### config.mk
export PLATFORM = ihp-sg13g2
export DESIGN_NAME = mul
export DESIGN_NICKNAME = d
export VERILOG_FILES = /design/src/rtl/mul.sv
export SDC_FILE = /design/constraint.sdc
export NUM_CORES = 1
export LEC_CHECK = 0
export ABC_AREA = 1
export ABC_CLOCK_PERIOD_IN_PS = 4700
export BUFFER_PORTS_ARGS = -buffer_cell sg13g2_buf_4
export CAP_MARGIN = 25
export CELL_PAD_IN_SITES_DETAIL_PLACEMENT = 0
export CELL_PAD_IN_SITES_GLOBAL_PLACEMENT = 1
export CORE_MARGIN = 24
export CORE_UTILIZATION = 47
export CTS_CLUSTER_DIAMETER = 150
export CTS_CLUSTER_SIZE = 5
export DETAILED_ROUTE_END_ITERATION = 10
export PLACE_DENSITY_LB_ADDON = 0.1
export SYNTH_ARGS = -nofsm -noshare
export SYNTH_HDL_FRONTEND = slang
export SYNTH_SLANG_ARGS = --single-unit
### constraint.sdc
create_clock -name clk -period 4.7 [get_ports clk]
set_input_delay 0.47 -clock clk [delete_from_list [all_inputs] [get_ports clk]]
set_output_delay 0.47 -clock clk [all_outputs]
set_load 0.005 [all_outputs]
### src/rtl/mul.sv
// Radix-2 shift-add multiplier (MULT/MULTU) for the execute stage, start/ready handshake.
// Latency: ready low for exactly WIDTH cycles; product_hi/lo registered and held until the next result.
module mul #(
    parameter int WIDTH = 32
) (
    input  logic             clk,
    input  logic             reset,
    input  logic             start,
    input  logic             sign,
    input  logic [WIDTH-1:0] multiplicand,
    input  logic [WIDTH-1:0] multiplier,
    output logic             ready,
    output logic             done,
    output logic [WIDTH-1:0] product_hi,
    output logic [WIDTH-1:0] product_lo
);

    localparam int CW = $clog2(WIDTH + 1);

    typedef enum logic {IDLE, BUSY} state_t;

    state_t               state_q, state_d;
    logic [CW-1:0]        cnt_q, cnt_d;
    logic [2*WIDTH-1:0]   mcand_q, mcand_d;
    logic [2*WIDTH-1:0]   acc_q, acc_d;
    logic [2*WIDTH-1:0]   prod_q, prod_d;
    logic [WIDTH-1:0]     mplier_q, mplier_d;
    logic                 neg_q, neg_d;
    logic                 done_q, done_d;

    logic [WIDTH-1:0]     mag_a, mag_b;
    logic [2*WIDTH-1:0]   acc_sum;
    logic                 last;

    // Magnitudes are unsigned WIDTH-bit, so |min-int| still fits.
    assign mag_a   = (sign && multiplicand[WIDTH-1]) ? -multiplicand : multiplicand;
    assign mag_b   = (sign && multiplier[WIDTH-1])   ? -multiplier   : multiplier;
    assign acc_sum = acc_q + (mplier_q[0] ? mcand_q : '0);
    assign last    = (cnt_q == CW'(WIDTH - 1));

    always_ff @(posedge clk) begin
        if (reset) begin
            state_q  <= IDLE;
            cnt_q    <= '0;
            mcand_q  <= '0;
            acc_q    <= '0;
            prod_q   <= '0;
            mplier_q <= '0;
            neg_q    <= 1'b0;
            done_q   <= 1'b0;
        end else begin
            state_q  <= state_d;
            cnt_q    <= cnt_d;
            mcand_q  <= mcand_d;
            acc_q    <= acc_d;
            prod_q   <= prod_d;
            mplier_q <= mplier_d;
            neg_q    <= neg_d;
            done_q   <= done_d;
        end
    end

    always_comb begin
        state_d = state_q;
        case (state_q)
            IDLE:    if (start) state_d = BUSY;
            BUSY:    if (last)  state_d = IDLE;
            default: state_d = IDLE;
        endcase
    end

    always_comb begin
        cnt_d    = cnt_q;
        mcand_d  = mcand_q;
        acc_d    = acc_q;
        prod_d   = prod_q;
        mplier_d = mplier_q;
        neg_d    = neg_q;
        done_d   = 1'b0;
        if (state_q == IDLE) begin
            if (start) begin
                neg_d    = sign & (multiplicand[WIDTH-1] ^ multiplier[WIDTH-1]);
                mcand_d  = {{WIDTH{1'b0}}, mag_a};
                mplier_d = mag_b;
                acc_d    = '0;
                cnt_d    = '0;
            end
        end else begin
            acc_d    = acc_sum;
            mcand_d  = mcand_q << 1;
            mplier_d = mplier_q >> 1;
            cnt_d    = cnt_q + CW'(1);
            // Final iteration folds straight into the signed product register.
            if (last) begin
                prod_d = neg_q ? -acc_sum : acc_sum;
                done_d = 1'b1;
            end
        end
    end

    always_comb begin
        ready      = (state_q == IDLE);
        done       = done_q;
        product_hi = prod_q[2*WIDTH-1:WIDTH];
        product_lo = prod_q[WIDTH-1:0];
    end

endmodule
==> impl_metrics.env, run 1 <==
export IMPL_outcome="finished, final reports clean"
export IMPL_p_comb_share_pct=7.0
export IMPL_hold_depth=2
export IMPL_synth_top_area_share_pct=40.8
export IMPL_holdPathEnd="cnt_q[5]"
export IMPL_grt_pass1_wl_mm=94.2
export IMPL_grt_start_max_net_pins=9
export IMPL_die_w_um=292
export IMPL_fmax_ghz=0.234
export IMPL_fillCellCount=3299
export IMPL_detail_route_antenna_nets=0
export IMPL_pwr_share_seq_pct=50.7
export IMPL_pre_cts_ws_ps=-16.5
export IMPL_clock_sinks=233
export IMPL_slowest_delay_ps=230
export IMPL_syn_instance_count=2183
export IMPL_gp_congestion=0.517
export IMPL_root_buffer="buf_8"
export IMPL_drive_above_1_share_pct=8.90
export IMPL_grt_total_usage_pct=9.05
export IMPL_multiInputGateArea_sq_mm=0.0140
export IMPL_firstDrtPassIters=5
export IMPL_avgSynthCellArea_sq_um=12.8
export IMPL_synth_area_leader_cell="dfrbpq_1"
export IMPL_p_sw_share_pct=17.5
export IMPL_skew_ps=12.9
export IMPL_core_area_sq_mm=0.0581
export IMPL_drv_cap=0
export IMPL_hp_class="reg2reg"
export IMPL_ios=134
export IMPL_cts_buffer_depth=3
export IMPL_p_int_mw=4.49
export IMPL_die_area_sq_mm=0.0853
export IMPL_path_clk_slew_ps=20
export IMPL_r2r_end="prod_q[61]"
export IMPL_worstReg2RegStart="mplier_q[0]"
export IMPL_route_detailed_drc=0
export IMPL_hold_violations=0
export IMPL_seq_area_frac_synth_pct=40.8
export IMPL_tns_ps=0
export IMPL_port_buffers=133
export IMPL_final_nets=2743
export IMPL_rr_worst_depth=39
export IMPL_final_common_cell="nand2_1"
export IMPL_vdd_drop_max_mv=4.58
export IMPL_setup_viol_count_final=0
export IMPL_drv_fanout=0
export IMPL_clock_latency_ps=320
export IMPL_crit_path_end_kind="flop"
export IMPL_ff2ff_setup_slack_ps=430
export IMPL_diodes=0
export IMPL_cp_max_fo=8
export IMPL_initial_core_util_pct=48.2
export IMPL_viasPerCell=5.58
export IMPL_p_clk_share_pct=42.3
export IMPL_core_rowCount=63
export IMPL_p_per_area_mw_per_mm2=158
export IMPL_dp_hpwl_mm=48.1
export IMPL_period_minus_slack_ps=4270
export IMPL_p_leak_nw=1630
export IMPL_num_vias=14900
export IMPL_setup_worst_path_class="reg2reg"
export IMPL_post_route_period_util_pct=90.9
export IMPL_numCtsBuffers=56
export IMPL_max_slew_worst_pin_slew_ps=290
export IMPL_drv_slew=0
export IMPL_worstPathRequired_ps=4900
export IMPL_max_slew_margin_pct=88.4
export IMPL_grt_overflow=0
export IMPL_antenna_found_initial=0
export IMPL_drt_initial_drc_count=634
export IMPL_yosysUniqueCellTypes=32
export IMPL_hold_buffers=0
export IMPL_cp_slowest_cell="dfrbpq_2"
export IMPL_dpl_cell_count=2588
export IMPL_stdcell_count=2675
export IMPL_critPathLaunchType="flop"
export IMPL_routedWlPerCell_um=22.1
export IMPL_p_sw_uw=953
export IMPL_first_global_vias=15300
export IMPL_die_h_um=292
export IMPL_syn_cell_area_sq_mm=0.0280
export IMPL_seqCellArea_sq_mm=0.0114
export IMPL_synth_seq_cells=233
export IMPL_yosys_warnings=1
export IMPL_synthTopCellsByArea="dfrbpq_1 41%, a21oi_1 8.4%, nand2_1 8.2%"
export IMPL_taps=0
export IMPL_htreeDepth=3
export IMPL_layout_common_cells="315 x nand2_1, 313 x inv_1, 268 x nor2_1"
export IMPL_area_delta_synth_final_pct=23.3
export IMPL_worst_slack_ps=426
export IMPL_drt_total_wl_mm=59.0
export IMPL_min_from="cnt_q[5]"
export IMPL_cts_tree="built"
export IMPL_cp_arrival_ps=4470
==> worst max-delay path: cells and delay by family (launching register included) <==
kind | cells | cell delay [ps]
xor+xnor | 1 | 140
compound gates | 3 | 420
buf+inv | 2 | 200
flops | 1 | 230
simple gates | 33 | 3180
==> layer usage <==
layer   routed length [um]  global-route usage [%]  vias to the layer above
Metal5                   0                       0                        -
Metal4                1500                   0.287                        0
Metal3               28800                    16.2                      216
Metal2               28700                    20.1                     6582
Metal1                   -                       -                     8128
==> worst max-delay path by stage <==
| stage | from | to | slack (ps) |
|---|---|---|---|
| CTS | mplier_q[0] | prod_q[61] | 60 |
| finish | mplier_q[0] | prod_q[61] | 430 |
| global placement | mplier_q[0] | prod_q[61] | 130 |
| global route | mplier_q[0] | prod_q[58] | -40 |
| detailed placement | mplier_q[0] | prod_q[61] | -20 |
| floorplan | mplier_q[0] | prod_q[61] | 860 |
==> through the flow <==
stage                     utilization (%)  cell area [sq um]  hold slack [ps]  power (mW)
after global placement               54.9              31900              279        3.12
final                                59.5              34500              297        5.44
after CTS                            59.0              34300              301        5.43
after floorplan                         -              29700              269        3.00
after global routing                 59.5              34500              309        5.61
after detailed placement             54.9              31900              291        3.12
==> cells by family after synthesis <==
kind of cell / synth area share, %
AO/OA/AOI/OAI: 19.4
XOR/XNOR: 6.22
buffers and inverters: 9.40
flip-flops: 40.8
other: 0.0259
AND/OR/NAND/NOR: 24.2
==> cells in the mapped netlist (all sizes together) <==
master and n:
a22oi 192, inv 315, and2 16, nand3 66
and3 2, buf 118, tiehi 1, nor2b 14
or2 3, a21oi 260, xnor2 99, nor2 283
xor2 21, nand4 4, o21ai 84, a221oi 12
nor3 70, dfrbpq 233, nand3b 22, nand2b 33
nand2 330, a21o 5
==> area by class of cell <==
type	count	area share, %
Multi-Input combinational cell	1516	40.5
Sequential cell	233	33.1
Timing Repair Buffer	320	9.62
Clock buffer	57	6.92
Inverter	315	5.01
Tie cell	233	4.90
Clock inverter	1	0.0210
==> state kept, by name, indices dropped and copies added (netlist names) <==
name      flops
cnt_q         6
mplier_q     32
prod_q       64
state_q       1
acc_q        64
mcand_q      64
done          1
neg_q         1
==> power groups by stage <==
| stage | Combinational [mW] | Sequential [mW] | Clock (mW) |
|---|---|---|---|
| floorplan | 0.233 | 2.77 | 0 |
| global placement | 0.339 | 2.78 | 0 |
| detailed placement | 0.345 | 2.78 | 0 |
| CTS | 0.350 | 2.76 | 2.32 |
| global route | 0.431 | 2.76 | 2.41 |
| finish | 0.382 | 2.76 | 2.30 |
==> timing repair <==
item,in CTS,in global routing
pin swaps,1,21
setup buffers,2,27
resized for setup,0,7
endpoints found under the setup margin,2,19
Power figures use the tool's default switching activity.
==> run 2, diff against run 1 <==
--- a/config.mk
+++ b/config.mk
@@ -6,16 +6,17 @@
 export NUM_CORES = 1
 export LEC_CHECK = 0
 export ABC_AREA = 1
-export ABC_CLOCK_PERIOD_IN_PS = 4700
+export ABC_CLOCK_PERIOD_IN_PS = 5200
 export BUFFER_PORTS_ARGS = -buffer_cell sg13g2_buf_4
 export CAP_MARGIN = 25
 export CELL_PAD_IN_SITES_DETAIL_PLACEMENT = 0
 export CELL_PAD_IN_SITES_GLOBAL_PLACEMENT = 1
 export CORE_MARGIN = 24
-export CORE_UTILIZATION = 47
+export CORE_UTILIZATION = 51
 export CTS_CLUSTER_DIAMETER = 150
 export CTS_CLUSTER_SIZE = 5
 export DETAILED_ROUTE_END_ITERATION = 10
+export MAX_ROUTING_LAYER = Metal4
 export PLACE_DENSITY_LB_ADDON = 0.1
 export SYNTH_ARGS = -nofsm -noshare
 export SYNTH_HDL_FRONTEND = slang
==> constraint.sdc (replaced) <==
create_clock -name clk -period 5.2 [get_ports clk]
set_input_delay 0.52 -clock clk [delete_from_list [all_inputs] [get_ports clk]]
set_output_delay 0.52 -clock clk [all_outputs]
set_load 0.005 [all_outputs]
==> run 2 against run 1 <==
Combinational power decreased by 15%. Worst hold slack got worse by 4.0 ps. Register-to-register slack improved by 60 ps. Core utilization increased by 3.9 points. Setup slack better by 59 ps. Count of clock-buffer cells in the layout unchanged. Design area fell by 0.86%. Sequential cell count unchanged. Clock power is 9.6% lower. Critical path depth fell by 1.
==> impl_metrics.env, run 2 (same netlist as run 1, synthesis figures left out) <==
export IMPL_reg_top3="acc_q x64, mcand_q x64, prod_q x64"
export IMPL_drv_cap=0
export IMPL_stdcell_count=2640
export IMPL_root_buffer="buf_8"
export IMPL_design_area_sq_mm=0.0342
export IMPL_core_rowCount=61
export IMPL_vdd_drop_max_mv=7.18
export IMPL_grt_overflow=0
export IMPL_die_w_um=282
export IMPL_pre_cts_ws_ps=416
export IMPL_worstPathRequired_ps=5390
export IMPL_num_vias=14900
export IMPL_rsz0062_at_grt="no"
export IMPL_drt_total_wl_mm=57.2
export IMPL_taps=0
export IMPL_crit_path_end_kind="flop"
export IMPL_drt_initial_drc_count=679
export IMPL_port_buffers=133
export IMPL_core_area_sq_mm=0.0540
export IMPL_dp_hpwl_mm=46.8
export IMPL_p_per_area_mw_per_mm2=143
export IMPL_utilization_pct=63.4
export IMPL_viasPerCell=5.63
export IMPL_worst_slack_ps=485
export IMPL_setup_viol_count_final=0
export IMPL_numCtsBuffers=56
export IMPL_cp_arrival_ps=4910
export IMPL_cts_resized=0
export IMPL_p_leak_nw=1410
export IMPL_hold_ws_ps=293
export IMPL_outcome="finished, final reports clean"
export IMPL_htreeDepth=3
export IMPL_period_minus_slack_ps=4710
export IMPL_cp_max_fo=8
export IMPL_ios=134
export IMPL_drv_slew=0
export IMPL_grt_total_usage_pct=12.8
export IMPL_detail_route_antenna_nets=0
export IMPL_die_h_um=282
export IMPL_critPathLaunchType="flop"
export IMPL_first_global_vias=15200
export IMPL_drv_fanout=0
export IMPL_final_common_cell="nand2_1"
export IMPL_cts_tree="built"
export IMPL_cts_buffer_depth=3
export IMPL_fillCellCount=2895
export IMPL_diodes=0
export IMPL_tns_ps=0
export IMPL_hp_class="reg2reg"
export IMPL_grt_pass1_wl_mm=92.2
export IMPL_dpl_cell_count=2577
export IMPL_hold_violations=0
export IMPL_initial_core_util_pct=51.9
export IMPL_skew_ps=10.6
export IMPL_area_delta_synth_final_pct=22.2
export IMPL_cp_slowest_cell="dfrbpq_1"
export IMPL_setup_worst_path_class="reg2reg"
export IMPL_drive_above_1_share_pct=8.71
export IMPL_firstDrtPassIters=5
export IMPL_hold_buffers=0
export IMPL_fmax_ghz=0.212
export IMPL_routedWlPerCell_um=21.7
export IMPL_dpl_cell_area_sq_mm=0.0318
export IMPL_p_total_mw=4.89
export IMPL_final_nets=2708
export IMPL_layout_common_cells="315 x nand2_1, 313 x inv_1, 270 x nor2_1"
export IMPL_max_slew_worst_pin_slew_ps=405
export IMPL_slowest_delay_ps=290
export IMPL_path_clk_slew_ps=20
export IMPL_post_cts_setup_buffers=0
export IMPL_grt_start_max_net_pins=9
export IMPL_post_route_period_util_pct=90.7
export IMPL_route_detailed_drc=0
export IMPL_max_slew_margin_pct=83.8
export IMPL_clock_latency_ps=310
export IMPL_die_area_sq_mm=0.0797
export IMPL_antenna_found_initial=0
export IMPL_gp_congestion=0.626
export IMPL_clock_sinks=233
==> run 2: layer usage <==
| metal | track usage (%) | vias to the layer above | wire, um |
|---|---|---|---|
| Metal5 | - | - | 0 |
| Metal4 | 0.0266 | 0 | 955 |
| Metal3 | 16.3 | 176 | 27400 |
| Metal2 | 21.2 | 6644 | 28900 |
| Metal1 | - | 8040 | - |
==> run 2: critical path, delay by kind of cell (launching register included) <==
family                    cells  cell delay, ps
xor gates and xnor gates      1             170
buffers and inverters         7             820
DFF                           1             290
and+or+nand+nor              29            3150
AOI/OAI and AO/OA             1             170
==> run 2: layout make-up <==
class	instances	area, sq um	area share (%)
Clock buffer	57	2390	6.98
Clock inverter	1	7.26	0.0212
Inverter	315	1730	5.05
Multi-Input combinational cell	1516	14000	40.8
Sequential cell	233	11400	33.3
Tie cell	233	1690	4.94
Timing Repair Buffer	285	3050	8.90
==> run 2: final timing paths <==
| kind | cells after the start | slack [ps] | from | endpoint |
|---|---|---|---|---|
| worst max-delay path | 38 | 490 | mplier_q[0] | prod_q[62] |
| worst min-delay path | 2 | 290 | cnt_q[4] | cnt_q[4] |
| worst max register to register | 38 | 490 | mplier_q[0] | prod_q[62] |
| worst min register to register | 2 | 290 | cnt_q[4] | cnt_q[4] |
==> run 2: report_power, final <==
group	switching, mW	internal, mW
Combinational	0.213	0.110
Sequential	0.0194	2.47
Clock	0.617	1.46
==> run 3, diff against run 2 <==
--- a/config.mk
+++ b/config.mk
@@ -16,6 +16,7 @@
 export CTS_CLUSTER_DIAMETER = 150
 export CTS_CLUSTER_SIZE = 5
 export DETAILED_ROUTE_END_ITERATION = 10
+export GPL_TIMING_DRIVEN = 0
 export MAX_ROUTING_LAYER = Metal4
 export PLACE_DENSITY_LB_ADDON = 0.1
 export SYNTH_ARGS = -nofsm -noshare
==> run 3 against run 2 <==
Non-clock buffer count rose by 79. Core utilization increased by 1.1 points. Setup slack worse by 62 ps. Total power rose by 1.2%. Clock skew shrank 1.4 ps. Design area rose by 1.8%. Sequential cell count unchanged. Worst hold slack lost 3.3 ps. Combinational power is 13% higher. Fmax shrank 1.3%. Die area did not move. Routed wire length grew 21%. Critical path type unchanged.
==> impl_metrics.env, run 3 (same netlist as run 1, synthesis figures left out) <==
export IMPL_outcome="finished, final reports clean"
export IMPL_crit_top_cell="nor2_2"
export IMPL_cp_max_fo=8
export IMPL_die_w_um=282
export IMPL_crit_start="mplier_q[0]"
export IMPL_setup_worst_path_class="reg2reg"
export IMPL_slowest_delay_ps=210
export IMPL_cp_top_family="simple AND/OR/NAND/NOR gates"
export IMPL_pre_cts_ws_ps=229
export IMPL_hold_depth=2
export IMPL_worstReg2RegStart="mplier_q[0]"
export IMPL_taps=0
export IMPL_cts_tree="built"
export IMPL_route_detailed_drc=0
export IMPL_grt_pass1_wl_mm=106
export IMPL_firstDrtPassIters=5
export IMPL_max_slew_margin_pct=84.8
export IMPL_cts_buffer_depth=3
export IMPL_port_buffers=130
export IMPL_top_usage_layer="Metal2"
export IMPL_hold_buffers=0
export IMPL_p_per_area_mw_per_mm2=142
export IMPL_layout_common_cells="315 x nand2_1, 313 x inv_1, 270 x nor2_1"
export IMPL_ios=134
export IMPL_diodes=0
export IMPL_clock_latency_ps=320
export IMPL_dpl_cell_area_sq_mm=0.0324
export IMPL_vdd_drop_max_mv=5.48
export IMPL_utilization_pct=64.5
export IMPL_grt_overflow=0
export IMPL_worst_slack_ps=423
export IMPL_fmax_ghz=0.209
export IMPL_hp_class="reg2reg"
export IMPL_holdPathEnd="cnt_q[4]"
export IMPL_antenna_found_initial=0
export IMPL_first_global_vias=15600
export IMPL_ff2ff_setup_slack_ps=420
export IMPL_hold_ws_ps=289
export IMPL_tns_ps=0
export IMPL_cp_num_buf_inv=6
export IMPL_initial_core_util_pct=51.9
export IMPL_p_total_mw=4.95
export IMPL_path_clk_slew_ps=20
export IMPL_final_common_cell="nand2_1"
export IMPL_detail_route_antenna_nets=0
export IMPL_r2r_end="prod_q[63]"
export IMPL_cp_arrival_ps=4960
export IMPL_period_minus_slack_ps=4780
export IMPL_core_area_sq_mm=0.0540
export IMPL_gr_usage_metal4_pct=0.665
export IMPL_drv_slew=0
export IMPL_use_metal3_pct=18.2
export IMPL_rr_worst_depth=44
export IMPL_viasPerCell=5.84
export IMPL_drv_fanout=0
export IMPL_dpl_cell_count=2654
export IMPL_crit_path_end_kind="flop"
export IMPL_die_area_sq_mm=0.0797
export IMPL_gp_congestion=0.624
export IMPL_core_rowCount=61
export IMPL_drt_initial_drc_count=879
export IMPL_numCtsBuffers=56
export IMPL_root_buffer="buf_8"
export IMPL_max_slew_worst_pin_slew_ps=381
export IMPL_worstPathRequired_ps=5380
export IMPL_drive_above_1_share_pct=8.57
export IMPL_skew_ps=9.23
export IMPL_hold_violations=0
export IMPL_grt_start_max_net_pins=9
export IMPL_drt_total_wl_mm=69.4
export IMPL_dp_hpwl_mm=57.5
export IMPL_p_leak_nw=1380
export IMPL_reg_top3="acc_q x64, mcand_q x64, prod_q x64"
export IMPL_area_delta_synth_final_pct=24.4
export IMPL_drv_cap=0
export IMPL_grt_total_usage_pct=15.5
export IMPL_routedWlPerCell_um=25.5
export IMPL_post_route_period_util_pct=91.9
export IMPL_num_vias=15900
export IMPL_setup_viol_count_final=0
export IMPL_stdcell_count=2719
export IMPL_design_area_sq_mm=0.0348
export IMPL_clock_sinks=233
export IMPL_min_from="cnt_q[4]"
export IMPL_final_nets=2787
export IMPL_critPathLaunchType="flop"
export IMPL_die_h_um=282
export IMPL_cp_slowest_cell="dfrbpq_1"
export IMPL_grtUsagemetal2_pct=26.8
export IMPL_htreeDepth=3
## run 3: cell count changes in the layout (fill, tap and decap cells not counted)
cell,change
buf_1,+77
buf_2,+4
buf_4,-3
buf_16,+1
nor3_1,-1
nor3_2,+1
## run 3: final cells by class
cell class	count	area, sq um
buffer	118	904
fill	2864	19200
clock inverter	1	7.26
inverter	315	1730
timing repair buffer	246	2740
multi-input combinational	1516	14000
sequential	233	11400
tie	233	1690
clock buffer	57	2390
## run 3: where the power goes
part | switching, mW | internal [mW]
Clock | 0.638 | 1.46
Sequential | 0.0177 | 2.47
Combinational | 0.243 | 0.122
Total | 0.899 | 4.05
## run 3: what timing repair did
item,4_1_cts,5_1_grt
setup endpoints to repair,0,19
gates resized for setup,0,3
hold endpoints to repair,0,0
setup buffers,0,7
## run 3: worst min-delay path, cell delays in order, from the launching register on
cell and delay [ps]:
dfrbpq_1 160, inv_1 40, a21oi_1 50
## run 3: routing by layer
| layer | wire (um) | vias to the layer above |
|---|---|---|
| Metal2 | 34400 | 7179 |
| Metal3 | 31100 | 467 |
| Metal4 | 3930 | 0 |
| Metal1 | - | 8230 |
| Metal5 | 0 | - |
## run 3: worst max path at each step
stage / end / slack [ps] / cells after the start
finish: prod_q[63] / 420 / 44
global placement: prod_q[61] / 650 / 40
CTS: prod_q[63] / 210 / 42
detailed placement: prod_q[63] / 230 / 42
floorplan: prod_q[61] / 1360 / 40
global route: prod_q[61] / -5 / 43
